===== src/rtl/letc_core_pipe_fifo_pkg.sv =====
// rtl/letc_core_pipe_fifo_pkg.sv - shared constants and width helpers for the LETC Core pipeline FIFO
//
// Purpose: sizing helpers used by letc_core_pipe_fifo so that every stage
//          boundary derives its pointer and count widths the same way.
// Contents:
//   FIFO_MIN_DEPTH / FIFO_MIN_WIDTH - smallest legal parameter values
//   fifo_ptr_width(depth)           - index width, never narrower than 1 bit
//   fifo_cnt_width(depth)           - width able to hold 0..depth inclusive

package letc_core_pipe_fifo_pkg;

    localparam int FIFO_MIN_DEPTH = 1;
    localparam int FIFO_MIN_WIDTH = 1;

    // A single-entry buffer still needs a 1-bit pointer to index storage.
    function automatic int fifo_ptr_width(input int depth);
        return (depth > 1) ? $clog2(depth) : 1;
    endfunction

    // The count must reach DEPTH itself, hence depth+1 states.
    function automatic int fifo_cnt_width(input int depth);
        return (depth > 0) ? $clog2(depth + 1) : 1;
    endfunction

endpackage


===== src/rtl/letc_core_pipe_fifo.sv =====
// rtl/letc_core_pipe_fifo.sv - parametrised elastic buffer between LETC Core pipeline stages
//
// Purpose: DEPTH-entry FIFO carrying one flattened stage struct per entry, with
//          valid/ready backpressure, synchronous flush for redirects and an
//          optional zero-latency fall-through when empty.
// Parameters:
//   DATA_WIDTH  - payload width in bits (>= 1)
//   DEPTH       - number of storage entries (>= 1, any value)
//   FALLTHROUGH - 1: empty buffer forwards i_data combinationally
// Ports:
//   i_clk, i_rst_n            - clock, asynchronous active-low reset
//   i_flush                   - discard contents and this cycle's input
//   i_valid, o_ready, i_data  - upstream handshake and payload
//   o_valid, i_ready, o_data  - downstream handshake and head payload
//   o_count, o_full, o_empty  - stored occupancy (fall-through payload excluded)

module letc_core_pipe_fifo
    import letc_core_pipe_fifo_pkg::*;
#(
    parameter int DATA_WIDTH  = 64,
    parameter int DEPTH       = 2,
    parameter int FALLTHROUGH = 0
) (
    input  logic                              i_clk,
    input  logic                              i_rst_n,
    input  logic                              i_flush,
    input  logic                              i_valid,
    output logic                              o_ready,
    input  logic [DATA_WIDTH-1:0]             i_data,
    output logic                              o_valid,
    input  logic                              i_ready,
    output logic [DATA_WIDTH-1:0]             o_data,
    output logic [$clog2(DEPTH+1)-1:0]        o_count,
    output logic                              o_full,
    output logic                              o_empty
);

    localparam int PTR_W = fifo_ptr_width(DEPTH);
    localparam int CNT_W = fifo_cnt_width(DEPTH);
    localparam bit FT    = (FALLTHROUGH != 0);

    localparam logic [PTR_W-1:0] LAST_IDX  = PTR_W'(DEPTH - 1);
    localparam logic [CNT_W-1:0] DEPTH_CNT = CNT_W'(DEPTH);

    generate
        if (DEPTH < FIFO_MIN_DEPTH || DATA_WIDTH < FIFO_MIN_WIDTH) begin : g_bad_params
            $error("letc_core_pipe_fifo: DEPTH and DATA_WIDTH must both be >= 1");
        end
    endgenerate

    logic [DATA_WIDTH-1:0] mem [DEPTH];
    logic [PTR_W-1:0]      rd_ptr;
    logic [PTR_W-1:0]      wr_ptr;
    logic [CNT_W-1:0]      count;

    logic full;
    logic empty;
    logic push;
    logic pop;
    logic bypass;
    logic store;
    logic deq;

    assign full  = (count == DEPTH_CNT);
    assign empty = (count == '0);

    // Ready depends only on registered state and flush, never on i_ready,
    // so a full buffer refuses input even in a cycle where it is popped.
    assign o_ready = !full && !i_flush;
    assign o_valid = (!empty || (FT && i_valid)) && !i_flush;
    assign o_data  = (FT && empty) ? i_data : mem[rd_ptr];

    assign push = i_valid && o_ready;
    assign pop  = o_valid && i_ready;

    // Fall-through payload consumed in the same cycle never touches storage.
    assign bypass = FT && empty && pop;
    assign store  = push && !bypass;
    assign deq    = pop && !(FT && empty);

    assign o_count = count;
    assign o_full  = full;
    assign o_empty = empty;

    always_ff @(posedge i_clk or negedge i_rst_n) begin
        if (!i_rst_n) begin
            rd_ptr <= '0;
            wr_ptr <= '0;
            count  <= '0;
            for (int i = 0; i < DEPTH; i++) begin
                mem[i] <= '0;
            end
        end else if (i_flush) begin
            // Storage is left as-is; only the bookkeeping is cleared.
            rd_ptr <= '0;
            wr_ptr <= '0;
            count  <= '0;
        end else begin
            if (store) begin
                mem[wr_ptr] <= i_data;
                wr_ptr      <= (wr_ptr == LAST_IDX) ? '0 : wr_ptr + 1'b1;
            end
            if (deq) begin
                rd_ptr <= (rd_ptr == LAST_IDX) ? '0 : rd_ptr + 1'b1;
            end
            case ({store, deq})
                2'b10:   count <= count + 1'b1;
                2'b01:   count <= count - 1'b1;
                default: count <= count;
            endcase
        end
    end

    always_ff @(posedge i_clk) begin
        if (i_rst_n) begin
            assert (count <= DEPTH_CNT);
            if (!FT) begin
                assert (!(pop && empty));
            end
        end
    end

endmodule


===== config.mk =====
export PLATFORM = asap7
export DESIGN_NAME = letc_core_pipe_fifo
export DESIGN_NICKNAME = d
export VERILOG_FILES = /design/src/rtl/letc_core_pipe_fifo_pkg.sv /design/src/rtl/letc_core_pipe_fifo.sv
export SDC_FILE = /design/constraint.sdc
export NUM_CORES = 1
export LEC_CHECK = 0
export ABC_CLOCK_PERIOD_IN_PS = 420
export BUFFER_PORTS_ARGS = -buffer_cell BUFx2_ASAP7_75t_R
export CORE_MARGIN = 1.5
export CORE_UTILIZATION = 50
export CORNER = BC
export CTS_CLUSTER_SIZE = 30
export DETAILED_ROUTE_END_ITERATION = 16
export HOLD_SLACK_MARGIN = 2.0
export PLACE_DENSITY = 0.79
export SLEW_MARGIN = 20
export SYNTH_ARGS = -nofsm -noshare
export SYNTH_HDL_FRONTEND = slang
export SYNTH_SLANG_ARGS = --single-unit

===== constraint.sdc =====
# times in ps, capacitances in fF
create_clock -name i_clk -period 420 [get_ports i_clk]
set_input_delay 84 -clock i_clk [delete_from_list [all_inputs] [get_ports i_clk]]
set_output_delay 84 -clock i_clk [all_outputs]
set_load 2 [all_outputs]

==> metrics.md, run 1 <==
| Metric | Value |
|---|---|
| Result of the run | `finished, final reports clean` |
| Peak fanout along the critical path | `78` |
| Total congestion overflow after global routing | `0` |
| WP data required | `336 ps` |
| I/O pin total | `139` |
| Synth warn | `1` |
| Slowest-stage cell, CP | `DFFASRHQNx1_ASAP7_75t_R` |
| Min-delay worst type | `input port to async pin` |
| Largest net degree at the start of global routing | `~130` |
| Antenna fix cells | `0` |
| Final worst setup slack | `~110 ps` |
| Number of clock buffers inserted by TritonCTS | `17` |
| Distinct cell type count of the synthesized netlist | `26` |
| NumNets Final | `approximately 980` |
| Setup bufs post-CTS | `0` |
| M4 routed wirelength | `between 200 and 250 um` |
| Netlist area before placement | `roughly 97 um2` |
| GRT Resource Usage Total | `about 8.7%` |
| Ordered list of cells on the worst path | `BUFx6f > NAND2x1 > OA21x2 > BUFx2` |
| Data arrival, critical path | `230 ps` |
| Internal power | `roughly 1.1 mW` |
| Core Area | `between 150 and 200 um2` |
| Wl on M2 | `748 um` |
| Routed via count divided by cell count | `about 6.7` |
| TritonCTS clock tree | `done` |
| Gate count after technology mapping | `roughly 670` |
| Worst Setup Start Kind | `register` |
| Std cell rows | `between 50 and 60` |
| Share of total power in sequential cells | `a little under two fifths` |
| Synthesis-to-layout area growth | `20.4%` |
| Clk sinks | `approximately 130` |
| Sum Neg Setup Slack | `0 ps` |
| Finish-stage setup viols | `0` |
| Setup repair after global routing missed its margin | `false` |
| Post-place setup slack | `~140 ps` |
| Max Transition Viols Final | `0` |
| Die Span Y | `17.0 um` |
| Number of remaining DRC errors | `0` |
| Total power density per cell area | `around 14,000 mW/mm2` |
| Clock Latency Late Sink | `around 60 ps` |
| Detailed-routed wire length on M3 | `between 900 and 1000 um` |
| Worst slew margin relative to its limit | `between 10% and 20%` |
| DIE AREA | `288 um2` |
| Peak per-stage delay on the critical path | `~45 ps` |
| Highest achievable clock rate | `about 3200 MHz` |
| Clk slew on worst S/H paths | `~11 ps` |
| Minimum clock period | `~310 ps` |
| Via count of the first global-routing pass | `around 6,500` |
| Transition at the pin with the smallest max-transition slack | `279 ps` |
| Total of max-cap violations | `0` |
| Proportion of power drawn by combinational gates | `30.0%` |
| Port Buf Inserts | `138` |
| Final Wtd Congestion | `about 0.54` |
| Final wirelength | `2040 um` |
| Hold_buf cts | `0` |
| H-tree level count | `4` |
| Share of the core filled with cells in the final layout | `61.2%` |
| Starting utilization of the core area | `between 50 and 60%` |
| Switching pwr | `a little under 0.5 mW` |
| Sequential element share of the synthesized area | `51.3%` |
| Hold slack final | `31.6 ps` |
| First-iteration detailed-routing DRC count | `159` |
| Area fraction of the dominant cell type after synthesis | `51.3%` |
| Final hold violations | `0` |
| Worst-case clock skew | `about 3.5 ps` |
| Fraction of layout instances using a drive strength above 1 | `roughly 30%` |
| Post-route fraction of the period consumed by the critical path | `74.9%` |
| Clock root buffer master | `BUFx4_ASAP7_75t_R` |
| Die X-Extent | `roughly 17 um` |
| Most area-consuming cells after synthesis | `DFFASRHQNx1_ASAP7_75t_R 51%, AO21x1_ASAP7_75t_R 10%, AOI21x1_ASAP7_75t_R 7.7%` |
| Total via count in the routed design | `6,858` |
| Switching Fraction | `30.7%` |
| WL/cell | `approximately 2 um` |
| Peak supply drop | `approximately 5400 uV` |
| Final antenna-violating net count | `0` |
| Type of the worst setup path | `register to output port` |
| Detailed Routing Iterations Pass 1 | `2` |
| Per-instance average area after synthesis | `between 0.1 and 0.15 um2` |
| Global-route wire length before repair | `between 3000 and 4000 um` |
| Reported leakage power | `slightly above 50 nW` |
| Flop and latch count out of synthesis | `between 100 and 150` |
| Type of destination of the critical path | `output port` |
| Dominant cell type by area after synthesis | `DFFASRHQNx1_ASAP7_75t_R` |
| Clock tree buffer depth | `2` |
| HPWL after DPL | `around 1300 um` |
| Part of the total power dissipated in the clock network | `about a third` |
| Post-CTS sizing | `0` |
-- sequential cells by signal, summed over array words and instances, names as in the netlist --
register,count
mem,128
o_count,2
rd_ptr,1
wr_ptr,1
-- layout make-up --
type	count	area, um2
Tie cell	132	5.77
Timing Repair Buffer	146	11.1
Multi-Input combinational cell	407	38.9
Clock inverter	5	0.408
Inverter	70	3.12
Fill cell	1024	74.4
Tap cell	102	2.97
Sequential cell	132	50.0
Clock buffer	26	5.07
-- power by group through the flow --
stage	Clock [mW]	Combinational [mW]	Sequential [mW]
6_report	0.529	0.481	0.595
4_1_cts	0.533	0.484	0.595
5_1_grt	0.549	0.508	0.600
3_5_place_dp	0	0.481	0.603
3_3_place_gp	0	0.477	0.600
2_1_floorplan	0	0.370	0.596
-- cells in the mapped netlist --
cell,number
AND2x4_ASAP7_75t_R,1
AOI21x1_ASAP7_75t_R,64
AO21x2_ASAP7_75t_R,13
NAND2x2_ASAP7_75t_R,1
TIEHIx1_ASAP7_75t_R,1
BUFx4f_ASAP7_75t_R,1
AO21x1_ASAP7_75t_R,115
AND3x1_ASAP7_75t_R,66
OA21x2_ASAP7_75t_R,67
OR2x2_ASAP7_75t_R,1
BUFx6f_ASAP7_75t_R,11
BUFx5_ASAP7_75t_R,2
OR3x1_ASAP7_75t_R,2
BUFx3_ASAP7_75t_R,2
NOR2x1_ASAP7_75t_R,3
OA211x2_ASAP7_75t_R,3
BUFx12f_ASAP7_75t_R,2
INVx2_ASAP7_75t_R,1
INVx1_ASAP7_75t_R,68
NAND2x1_ASAP7_75t_R,66
AND2x2_ASAP7_75t_R,3
XOR2x2_ASAP7_75t_R,1
DFFASRHQNx1_ASAP7_75t_R,132
OAI21x1_ASAP7_75t_R,1
INVx3_ASAP7_75t_R,1
BUFx2_ASAP7_75t_R,37
-- per-layer routing --
metal | global-route usage (%) | up-vias | share of wire, %
M7 | 0 | - | 0
M1 | - | 2563 | -
M5 | 2.60 | 0 | 3.7
M3 | 16.8 | 474 | 48
M6 | 0 | 0 | 0
M4 | 3.23 | 77 | 11
M2 | 20.5 | 3744 | 37
-- critical path, delay by kind of cell, from the launching register on --
kind / cells / cell delay, ps
flip-flops: 1 / 45
buffers and inverters: 2 / 45
AND/OR/NAND/NOR: 1 / 28
AO/OA/AOI/OAI: 1 / 19
-- cells in the final DEF, fill, tap and decap left out, drive strengths merged --
| master | n |
|---|---|
| BUF | 172 |
| DFFASRHQN | 132 |
| TIEHI | 132 |
| AO21 | 128 |
| INV | 75 |
| OA21 | 67 |
| NAND2 | 67 |
| AND3 | 66 |
| AOI21 | 64 |
| AND2 | 4 |
| NOR2 | 3 |
| OA211 | 3 |
| OR3 | 2 |
| OR2 | 1 |
| XOR2 | 1 |
| OAI21 | 1 |
-- stage by stage --
| step | area (um2) | std cells | total power [mW] |
|---|---|---|---|
| 2_1_floorplan | 103 | 796 | 0.966 |
| 3_3_place_gp | 112 | 989 | 1.08 |
| 3_5_place_dp | 112 | 989 | 1.08 |
| 4_1_cts | 117 | 1020 | 1.61 |
| 5_1_grt | 117 | 1020 | 1.66 |
| 6_report | 117 | 1020 | 1.60 |
-- kinds of logic after synthesis --
kind of cell              Yosys count  synth area share [%]
buffers and inverters             125                  8.67
AOI/OAI and AO/OA                 263                  26.8
other                               1                0.0449
DFF                               132                  51.3
and+or+nand+nor                   143                  13.0
xor gates and xnor gates            1                 0.165
-- path summary, 6_finish.rpt --
check / startpoint / end / slack [ps] / cells past startpoint
max reg2reg: o_count[0] / mem[27] / 139 / 5
min: i_rst_n / mem[91] / 32 / 1
min reg2reg: mem[29] / mem[29] / 48 / 2
max: rd_ptr / o_data[24] / 106 / 4
max in group asynchronous: i_rst_n / mem[72] / 285 / 2
min in group i_clk: i_flush / o_count[0] / 36 / 2
No activity file was read; power rests on OpenSTA's default activity.
==> run 2, diff against run 1 <==
--- a/config.mk
+++ b/config.mk
@@ -5,7 +5,7 @@
 export SDC_FILE = /design/constraint.sdc
 export NUM_CORES = 1
 export LEC_CHECK = 0
-export ABC_CLOCK_PERIOD_IN_PS = 420
+export ABC_CLOCK_PERIOD_IN_PS = 300
 export BUFFER_PORTS_ARGS = -buffer_cell BUFx2_ASAP7_75t_R
 export CORE_MARGIN = 1.5
 export CORE_UTILIZATION = 50
==> constraint.sdc (replaced) <==
# times in ps, capacitances in fF
create_clock -name i_clk -period 300 [get_ports i_clk]
set_input_delay 60 -clock i_clk [delete_from_list [all_inputs] [get_ports i_clk]]
set_output_delay 60 -clock i_clk [all_outputs]
set_load 2 [all_outputs]
==> run 2 against run 1 <==
  * Count of clock-buffer cells in the layout unchanged
  * Total power up 38%
  * Final area up 0.36%
  * Clock power up 32%
  * Global-route usage down 0.21 points
  * Core utilization up 0.22 points
  * Critical path type unchanged
  * Critical endpoint is now o_data[43]
  * Largest power group unchanged
==> metrics.md, run 2 (synthesized netlist as in run 1, its figures left out) <==
| Metric | Value |
|---|---|
| Result of the run | `finished, final reports clean (unchanged)` |
| Worst slew margin relative to its limit | `49.8% (was 12.7%)` |
| DIE AREA | `288 um2 (unchanged)` |
| Most frequent cells in the layout | `140 x BUFx2_ASAP7_75t_R, 132 x DFFASRHQNx1_ASAP7_75t_R, 132 x TIEHIx1_ASAP7_75t_R, 115 x AO21x1_ASAP7_75t_R (was 138 x BUFx2_ASAP7_75t_R, 132 x DFFASRHQNx1_ASAP7_75t_R, 132 x TIEHIx1_ASAP7_75t_R, 115 x AO21x1_ASAP7_75t_R)` |
| Max reg flops | `128 (unchanged)` |
| Fraction of layout instances using a drive strength above 1 | `29.6% (was 29.4%)` |
| Reg-to-reg slack, setup | `66 ps (was 139 ps)` |
| GRT Resource Usage Total | `8.53% (was 8.74%)` |
| Crit path buf inv count | `2 (unchanged)` |
| Total congestion overflow after global routing | `0 (unchanged)` |
| Transition at the pin with the smallest max-transition slack | `161 ps (was 279 ps)` |
| Total power density per cell area | `18,700 mW/mm2 (was 13,700 mW/mm2)` |
| Worst-case reg-to-reg path depth | `3 (was 5)` |
| Number of remaining DRC errors | `0 (unchanged)` |
| Most common cell after layout, fill and taps aside | `BUFx2_ASAP7_75t_R (unchanged)` |
| Clk sinks | `132 (unchanged)` |
| Slowest-stage cell, CP | `DFFASRHQNx1_ASAP7_75t_R (unchanged)` |
| Worst-case clock skew | `4.22 ps (was 3.45 ps)` |
| Die Span Y | `17.0 um (unchanged)` |
| Detailed Routing Iterations Pass 1 | `3 (was 2)` |
| Min-delay worst type | `input port to async pin (unchanged)` |
| Max Transition Viols Final | `0 (unchanged)` |
| Die X-Extent | `17.0 um (unchanged)` |
| Starting utilization of the core area | `50.8% (unchanged)` |
| WP data required | `240 ps (was 336 ps)` |
| Sum Neg Setup Slack | `0 ps (unchanged)` |
| Reported leakage power | `52.4 nW (was 51.4 nW)` |
| Port Buf Inserts | `138 (unchanged)` |
| Core Area | `192 um2 (unchanged)` |
| Type of destination of the critical path | `output port (unchanged)` |
| Post-route fraction of the period consumed by the critical path | `a little over nine tenths` |
| Number of clock buffers inserted by TritonCTS | `17 (unchanged)` |
| Antenna fix cells | `0 (unchanged)` |
| Setup repair after global routing missed its margin | `false (unchanged)` |
| Clk slew on worst S/H paths | `11 ps (about the same)` |
| Cell class contributing the biggest share of worst-path delay | `flip-flops (unchanged)` |
| First-iteration detailed-routing DRC count | `161 (was 159)` |
| Startpoint of the most critical setup path | `rd_ptr (unchanged)` |
| Clock root buffer master | `BUFx4_ASAP7_75t_R (unchanged)` |
| Via count of the first global-routing pass | `6,224 (was 6,525)` |
| Ordered list of cells on the worst path | `BUFx24 > NAND2x1 > OA21x2 > BUFx2 (was BUFx6f > NAND2x1 > OA21x2 > BUFx2)` |
| Data arrival, critical path | `235 ps (was 230 ps)` |
| Minimum clock period | `roughly 300 ps` |
| Highest achievable clock rate | `approximately 3400 MHz` |
| Crit path depth | `4 (unchanged)` |
| Register with the most flip-flops | `mem (unchanged)` |
| Final antenna-violating net count | `0 (unchanged)` |
| HPWL after DPL | `1330 um (was 1320 um)` |
| Final wirelength | `2010 um (was 2040 um)` |
| Global-route wire length before repair | `3150 um (was 3250 um)` |
| Routed via count divided by cell count | `6.77 (was 6.72)` |
| Total via count in the routed design | `6,909 (was 6,858)` |
| Total of max-cap violations | `0 (unchanged)` |
| Type of the worst setup path | `register to output port (unchanged)` |
| I/O pin total | `139 (unchanged)` |
| Setup bufs post-CTS | `0 (unchanged)` |
| Final hold violations | `0 (unchanged)` |
| Peak supply drop | `5010 uV (was 5370 uV)` |
| TritonCTS clock tree | `done (unchanged)` |
| Hold slack final | `8.31 ps (was 31.6 ps)` |
| WL/cell | `1.96 um (was 2.00 um)` |
| RR Startpoint | `wr_ptr (was o_count[0])` |
| NumNets Final | `979 (was 975)` |
| Peak fanout along the critical path | `87 (was 78)` |
| Std cell rows | `51 (unchanged)` |
| Clock tree buffer depth | `2 (unchanged)` |
| Peak per-stage delay on the critical path | `50 ps (was 45 ps)` |
| Finish-stage setup viols | `0 (unchanged)` |
| H-tree level count | `4 (unchanged)` |
| Clock Latency Late Sink | `61 ps (about the same)` |
| Synthesis-to-layout area growth | `20.9% (was 20.4%)` |
| Largest net degree at the start of global routing | `88 (was 129)` |
| Final Wtd Congestion | `0.535 (was 0.537)` |
| Total of fill cells in the finished design | `1,028 (was 1,024)` |
| Worst Setup Start Kind | `register (unchanged)` |
==> run 2: cell types whose count changed in the layout (fill, tap and decap cells not counted) <==
cell | previous run | this run
BUFx8_ASAP7_75t_R | 4 | 2
NAND2x1_ASAP7_75t_R | 66 | 65
INVx3_ASAP7_75t_R | 3 | 2
NAND2x2_ASAP7_75t_R | 1 | 2
BUFx3_ASAP7_75t_R | 4 | 5
INVx4_ASAP7_75t_R | 3 | 1
BUFx2_ASAP7_75t_R | 138 | 140
BUFx24_ASAP7_75t_R | 0 | 1
BUFx6f_ASAP7_75t_R | 5 | 7
==> run 2: worst register-to-register path, stage delays in order, from the launching register on <==
cell,delay (ps)
DFFASRHQNx1_ASAP7_75t_R,48
BUFx6f_ASAP7_75t_R,49
AND2x4_ASAP7_75t_R,60
AO21x1_ASAP7_75t_R,71
==> run 2: repair_timing <==
action | CTS | global route
setup endpoints to repair | 0 | 19
gates resized for setup | 0 | 1
hold buffers | 0 | 0
==> run 2: final cells by class <==
cell class                 count  area, um2  area share [%]
multi-input combinational    407       39.0            33.1
sequential                   132       50.0            42.5
clock buffer                  26       4.87            4.13
timing repair buffer         150       11.9            10.1
tie                          132       5.77            4.90
tap                          102       2.97            2.52
clock inverter                 2      0.160           0.136
inverter                      70       3.12            2.65
==> run 2: where the power goes <==
| part | internal, mW | switching, mW | leakage (nW) |
|---|---|---|---|
| Sequential | 0.746 | 0.0859 | 15.0 |
| Clock | 0.449 | 0.251 | 4.67 |
| Combinational | 0.338 | 0.337 | 32.7 |
==> run 2: per-stage QoR <==
step	instance area [um2]	setup WS (ps)	util [%]	total power, mW	cells
finish	118	4.53	61.4	2.21	1021
global route	118	3.10	61.4	2.28	1021
CTS	118	16.1	61.4	2.22	1021
detailed placement	113	74.3	58.8	1.52	993
global placement	113	74.7	58.8	1.51	993
floorplan	103	113	-	1.35	796
==> run 2: layer usage <==
layer  vias up  wire (um)  part of all wire, %  GRT usage, %
M7           -          0                    0             0
M6           0          0                    0             0
M5           0         75                  3.7          2.52
M4          79        279                   14          3.38
M3         513        919                   46          16.0
M2        3749        732                   36          20.3
M1        2568          -                    -             -
==> run 2: path summary, 6_finish.rpt <==
kind / to
max in group asynchronous: mem[0]
min in group i_clk: o_count[0]
worst max-delay path: o_data[43]
worst max register to register: mem[88]
worst min register to register: mem[49]
worst min-delay path: mem[27]
==> run 3, diff against run 2 <==
--- a/config.mk
+++ b/config.mk
@@ -7,13 +7,15 @@
 export LEC_CHECK = 0
 export ABC_CLOCK_PERIOD_IN_PS = 300
 export BUFFER_PORTS_ARGS = -buffer_cell BUFx2_ASAP7_75t_R
+export CELL_PAD_IN_SITES_DETAIL_PLACEMENT = 0
+export CELL_PAD_IN_SITES_GLOBAL_PLACEMENT = 2
 export CORE_MARGIN = 1.5
-export CORE_UTILIZATION = 50
+export CORE_UTILIZATION = 38
 export CORNER = BC
 export CTS_CLUSTER_SIZE = 30
 export DETAILED_ROUTE_END_ITERATION = 16
 export HOLD_SLACK_MARGIN = 2.0
-export PLACE_DENSITY = 0.79
+export PLACE_DENSITY = 0.87
 export SLEW_MARGIN = 20
 export SYNTH_ARGS = -nofsm -noshare
 export SYNTH_HDL_FRONTEND = slang
==> run 3 against run 2 <==
  * First-iteration DRC count down 3.7%
  * Total power down 0.65%
  * Die area up 26%
  * Cell count up 1.7%
  * Critical path type unchanged
  * Wire length up 6.8%
  * Sequential share of layout area down 0.053 points
  * Hold slack worse by 1.7 ps
==> metrics.md, run 3 (synthesized netlist as in run 1, its figures left out) <==
| Metric | Value |
|---|---|
| Min-delay worst type | `input port to async pin (unchanged)` |
| Clk slew on worst S/H paths | `12 ps (was 11 ps)` |
| Clock Latency Late Sink | `63 ps (was 61 ps)` |
| NumNets Final | `979 (unchanged)` |
| Port Buf Inserts | `138 (unchanged)` |
| Clock root buffer master | `BUFx4_ASAP7_75t_R (unchanged)` |
| Final worst setup slack | `9.23 ps (was 4.53 ps)` |
| Setup bufs post-CTS | `0 (unchanged)` |
| Type of the worst setup path | `register to output port (unchanged)` |
| Worst Setup Start Kind | `register (unchanged)` |
| Global-route wire length before repair | `3350 um (was 3150 um)` |
| Total via count in the routed design | `6,953 (was 6,909)` |
| Std cell rows | `58 (was 51)` |
| Synthesis-to-layout area growth | `21.0% (was 20.9%)` |
| Worst-case clock skew | `4.81 ps (was 4.22 ps)` |
| Most frequent cells in the layout | `137 x BUFx2_ASAP7_75t_R, 132 x DFFASRHQNx1_ASAP7_75t_R, 132 x TIEHIx1_ASAP7_75t_R, 115 x AO21x1_ASAP7_75t_R (was 140 x BUFx2_ASAP7_75t_R, 132 x DFFASRHQNx1_ASAP7_75t_R, 132 x TIEHIx1_ASAP7_75t_R, 115 x AO21x1_ASAP7_75t_R)` |
| DIE AREA | `362 um2 (was 288 um2)` |
| First-iteration detailed-routing DRC count | `155 (was 161)` |
| TritonCTS clock tree | `done (unchanged)` |
| WL/cell | `2.06 um (was 1.96 um)` |
| Overall power of the completed layout | `2.19 mW (was 2.21 mW)` |
| Hold slack final | `6.61 ps (was 8.31 ps)` |
| Peak supply drop | `4680 uV (was 5010 uV)` |
| Detailed Routing Iterations Pass 1 | `4 (was 3)` |
| Post-place setup slack | `82.8 ps (was 74.3 ps)` |
| Worst slew margin relative to its limit | `58.8% (was 49.8%)` |
| Register with the most flip-flops | `mem (unchanged)` |
| Most common cell after layout, fill and taps aside | `BUFx2_ASAP7_75t_R (unchanged)` |
| Finish-stage setup viols | `0 (unchanged)` |
| Result of the run | `finished, final reports clean (unchanged)` |
| HPWL after DPL | `1370 um (was 1330 um)` |
| Total of fill cells in the finished design | `1,388 (was 1,028)` |
| Max reg flops | `128 (unchanged)` |
| Sum Neg Setup Slack | `0 ps (unchanged)` |
| Total congestion overflow after global routing | `0 (unchanged)` |
| Final hold violations | `0 (unchanged)` |
| Total of max-cap violations | `0 (unchanged)` |
| GRT Resource Usage Total | `7.16% (was 8.53%)` |
| WP data required | `240 ps (about the same)` |
| Share of the core filled with cells in the final layout | `47.1% (was 61.4%)` |
| Highest achievable clock rate | `3440 MHz (was 3380 MHz)` |
| Fraction of layout instances using a drive strength above 1 | `29.8% (was 29.6%)` |
| Starting utilization of the core area | `38.9% (was 50.8%)` |
| Minimum clock period | `291 ps (was 295 ps)` |
| Transition at the pin with the smallest max-transition slack | `132 ps (was 161 ps)` |
| Clk sinks | `132 (unchanged)` |
| Final Wtd Congestion | `0.523 (was 0.535)` |
| Post-route fraction of the period consumed by the critical path | `96.9% (was 98.5%)` |
| Number of remaining DRC errors | `0 (unchanged)` |
| Largest net degree at the start of global routing | `73 (was 88)` |
| Die X-Extent | `19.0 um (was 17.0 um)` |
| Antenna fix cells | `0 (unchanged)` |
| I/O pin total | `139 (unchanged)` |
| Max Transition Viols Final | `0 (unchanged)` |
| Number of clock buffers inserted by TritonCTS | `17 (unchanged)` |
| Data arrival, critical path | `231 ps (was 235 ps)` |
| Hold_buf cts | `0 (unchanged)` |
| H-tree level count | `4 (unchanged)` |
| Core Area | `250 um2 (was 192 um2)` |
| Via count of the first global-routing pass | `6,276 (was 6,224)` |
| Setup repair after global routing missed its margin | `false (unchanged)` |
| Clock tree buffer depth | `2 (unchanged)` |
| Die Span Y | `19.0 um (was 17.0 um)` |
| Total power density per cell area | `18,600 mW/mm2 (was 18,700 mW/mm2)` |
| Final wirelength | `2140 um (was 2010 um)` |
| Reported leakage power | `51.6 nW (was 52.4 nW)` |
| Type of destination of the critical path | `output port (unchanged)` |
| Peak fanout along the critical path | `72 (was 87)` |
| Final antenna-violating net count | `0 (unchanged)` |
| Routed via count divided by cell count | `6.70 (was 6.77)` |
==> run 3: what timing repair did <==
item,CTS,global route
hold endpoints to repair,0,0
setup endpoints to repair,0,22
resized for setup,0,1
==> run 3: worst max-delay path, stage by stage, from the launching register on <==
cell and delay (ps):
DFFASRHQNx1_ASAP7_75t_R 48, BUFx6f_ASAP7_75t_R 34, NAND2x1_ASAP7_75t_R 26, OA21x2_ASAP7_75t_R 19, BUFx2_ASAP7_75t_R 15
==> run 3: layer usage <==
layer / routed length, um / vias to the layer above / track usage, %
M7: 0 / - / 0
M6: 0 / 0 / 0
M5: 81 / 2 / 2.27
M4: 187 / 80 / 2.50
M3: 964 / 392 / 13.0
M2: 908 / 3908 / 17.6
M1: - / 2571 / -
==> run 3: layout make-up <==
type	count	area [um2]	share of cell area (%)
repair buffers	150	11.6	9.88
flip-flops and latches	132	50.0	42.4
multi-input cells	407	39.0	33.1
clock buffers	21	4.13	3.50
clock inverters	10	0.875	0.742
inverters	70	3.12	2.64
tie cells	132	5.77	4.89
well taps	116	3.38	2.87
==> run 3: metrics by stage <==
step | cells | cell area [um2]
after floorplan | 796 | 103
after global placement | 1007 | 113
after detailed placement | 1007 | 113
after CTS | 1038 | 118
after global routing | 1038 | 118
final | 1038 | 118
==> run 3: path summary, 6_finish.rpt <==
| check | start | endpoint | slack, ps | depth (start not counted) |
|---|---|---|---|---|
| min in group i_clk | i_flush | o_count[0] | 8 | 2 |
| hold reg to reg | mem[50] | mem[50] | 47 | 2 |
| max in group asynchronous | i_rst_n | mem[108] | 202 | 2 |
| setup reg to reg | wr_ptr | mem[115] | 77 | 3 |
| setup / recovery | rd_ptr | o_data[30] | 9 | 4 |
| hold / removal | i_rst_n | mem[26] | 7 | 1 |
==> run 3: report_power, final <==
part / switching (mW) / internal (mW) / leakage, nW
registers: 0.0853 / 0.745 / 15.0
logic: 0.337 / 0.336 / 32.1
clock network: 0.288 / 0.401 / 4.54
total: 0.710 / 1.48 / 51.6
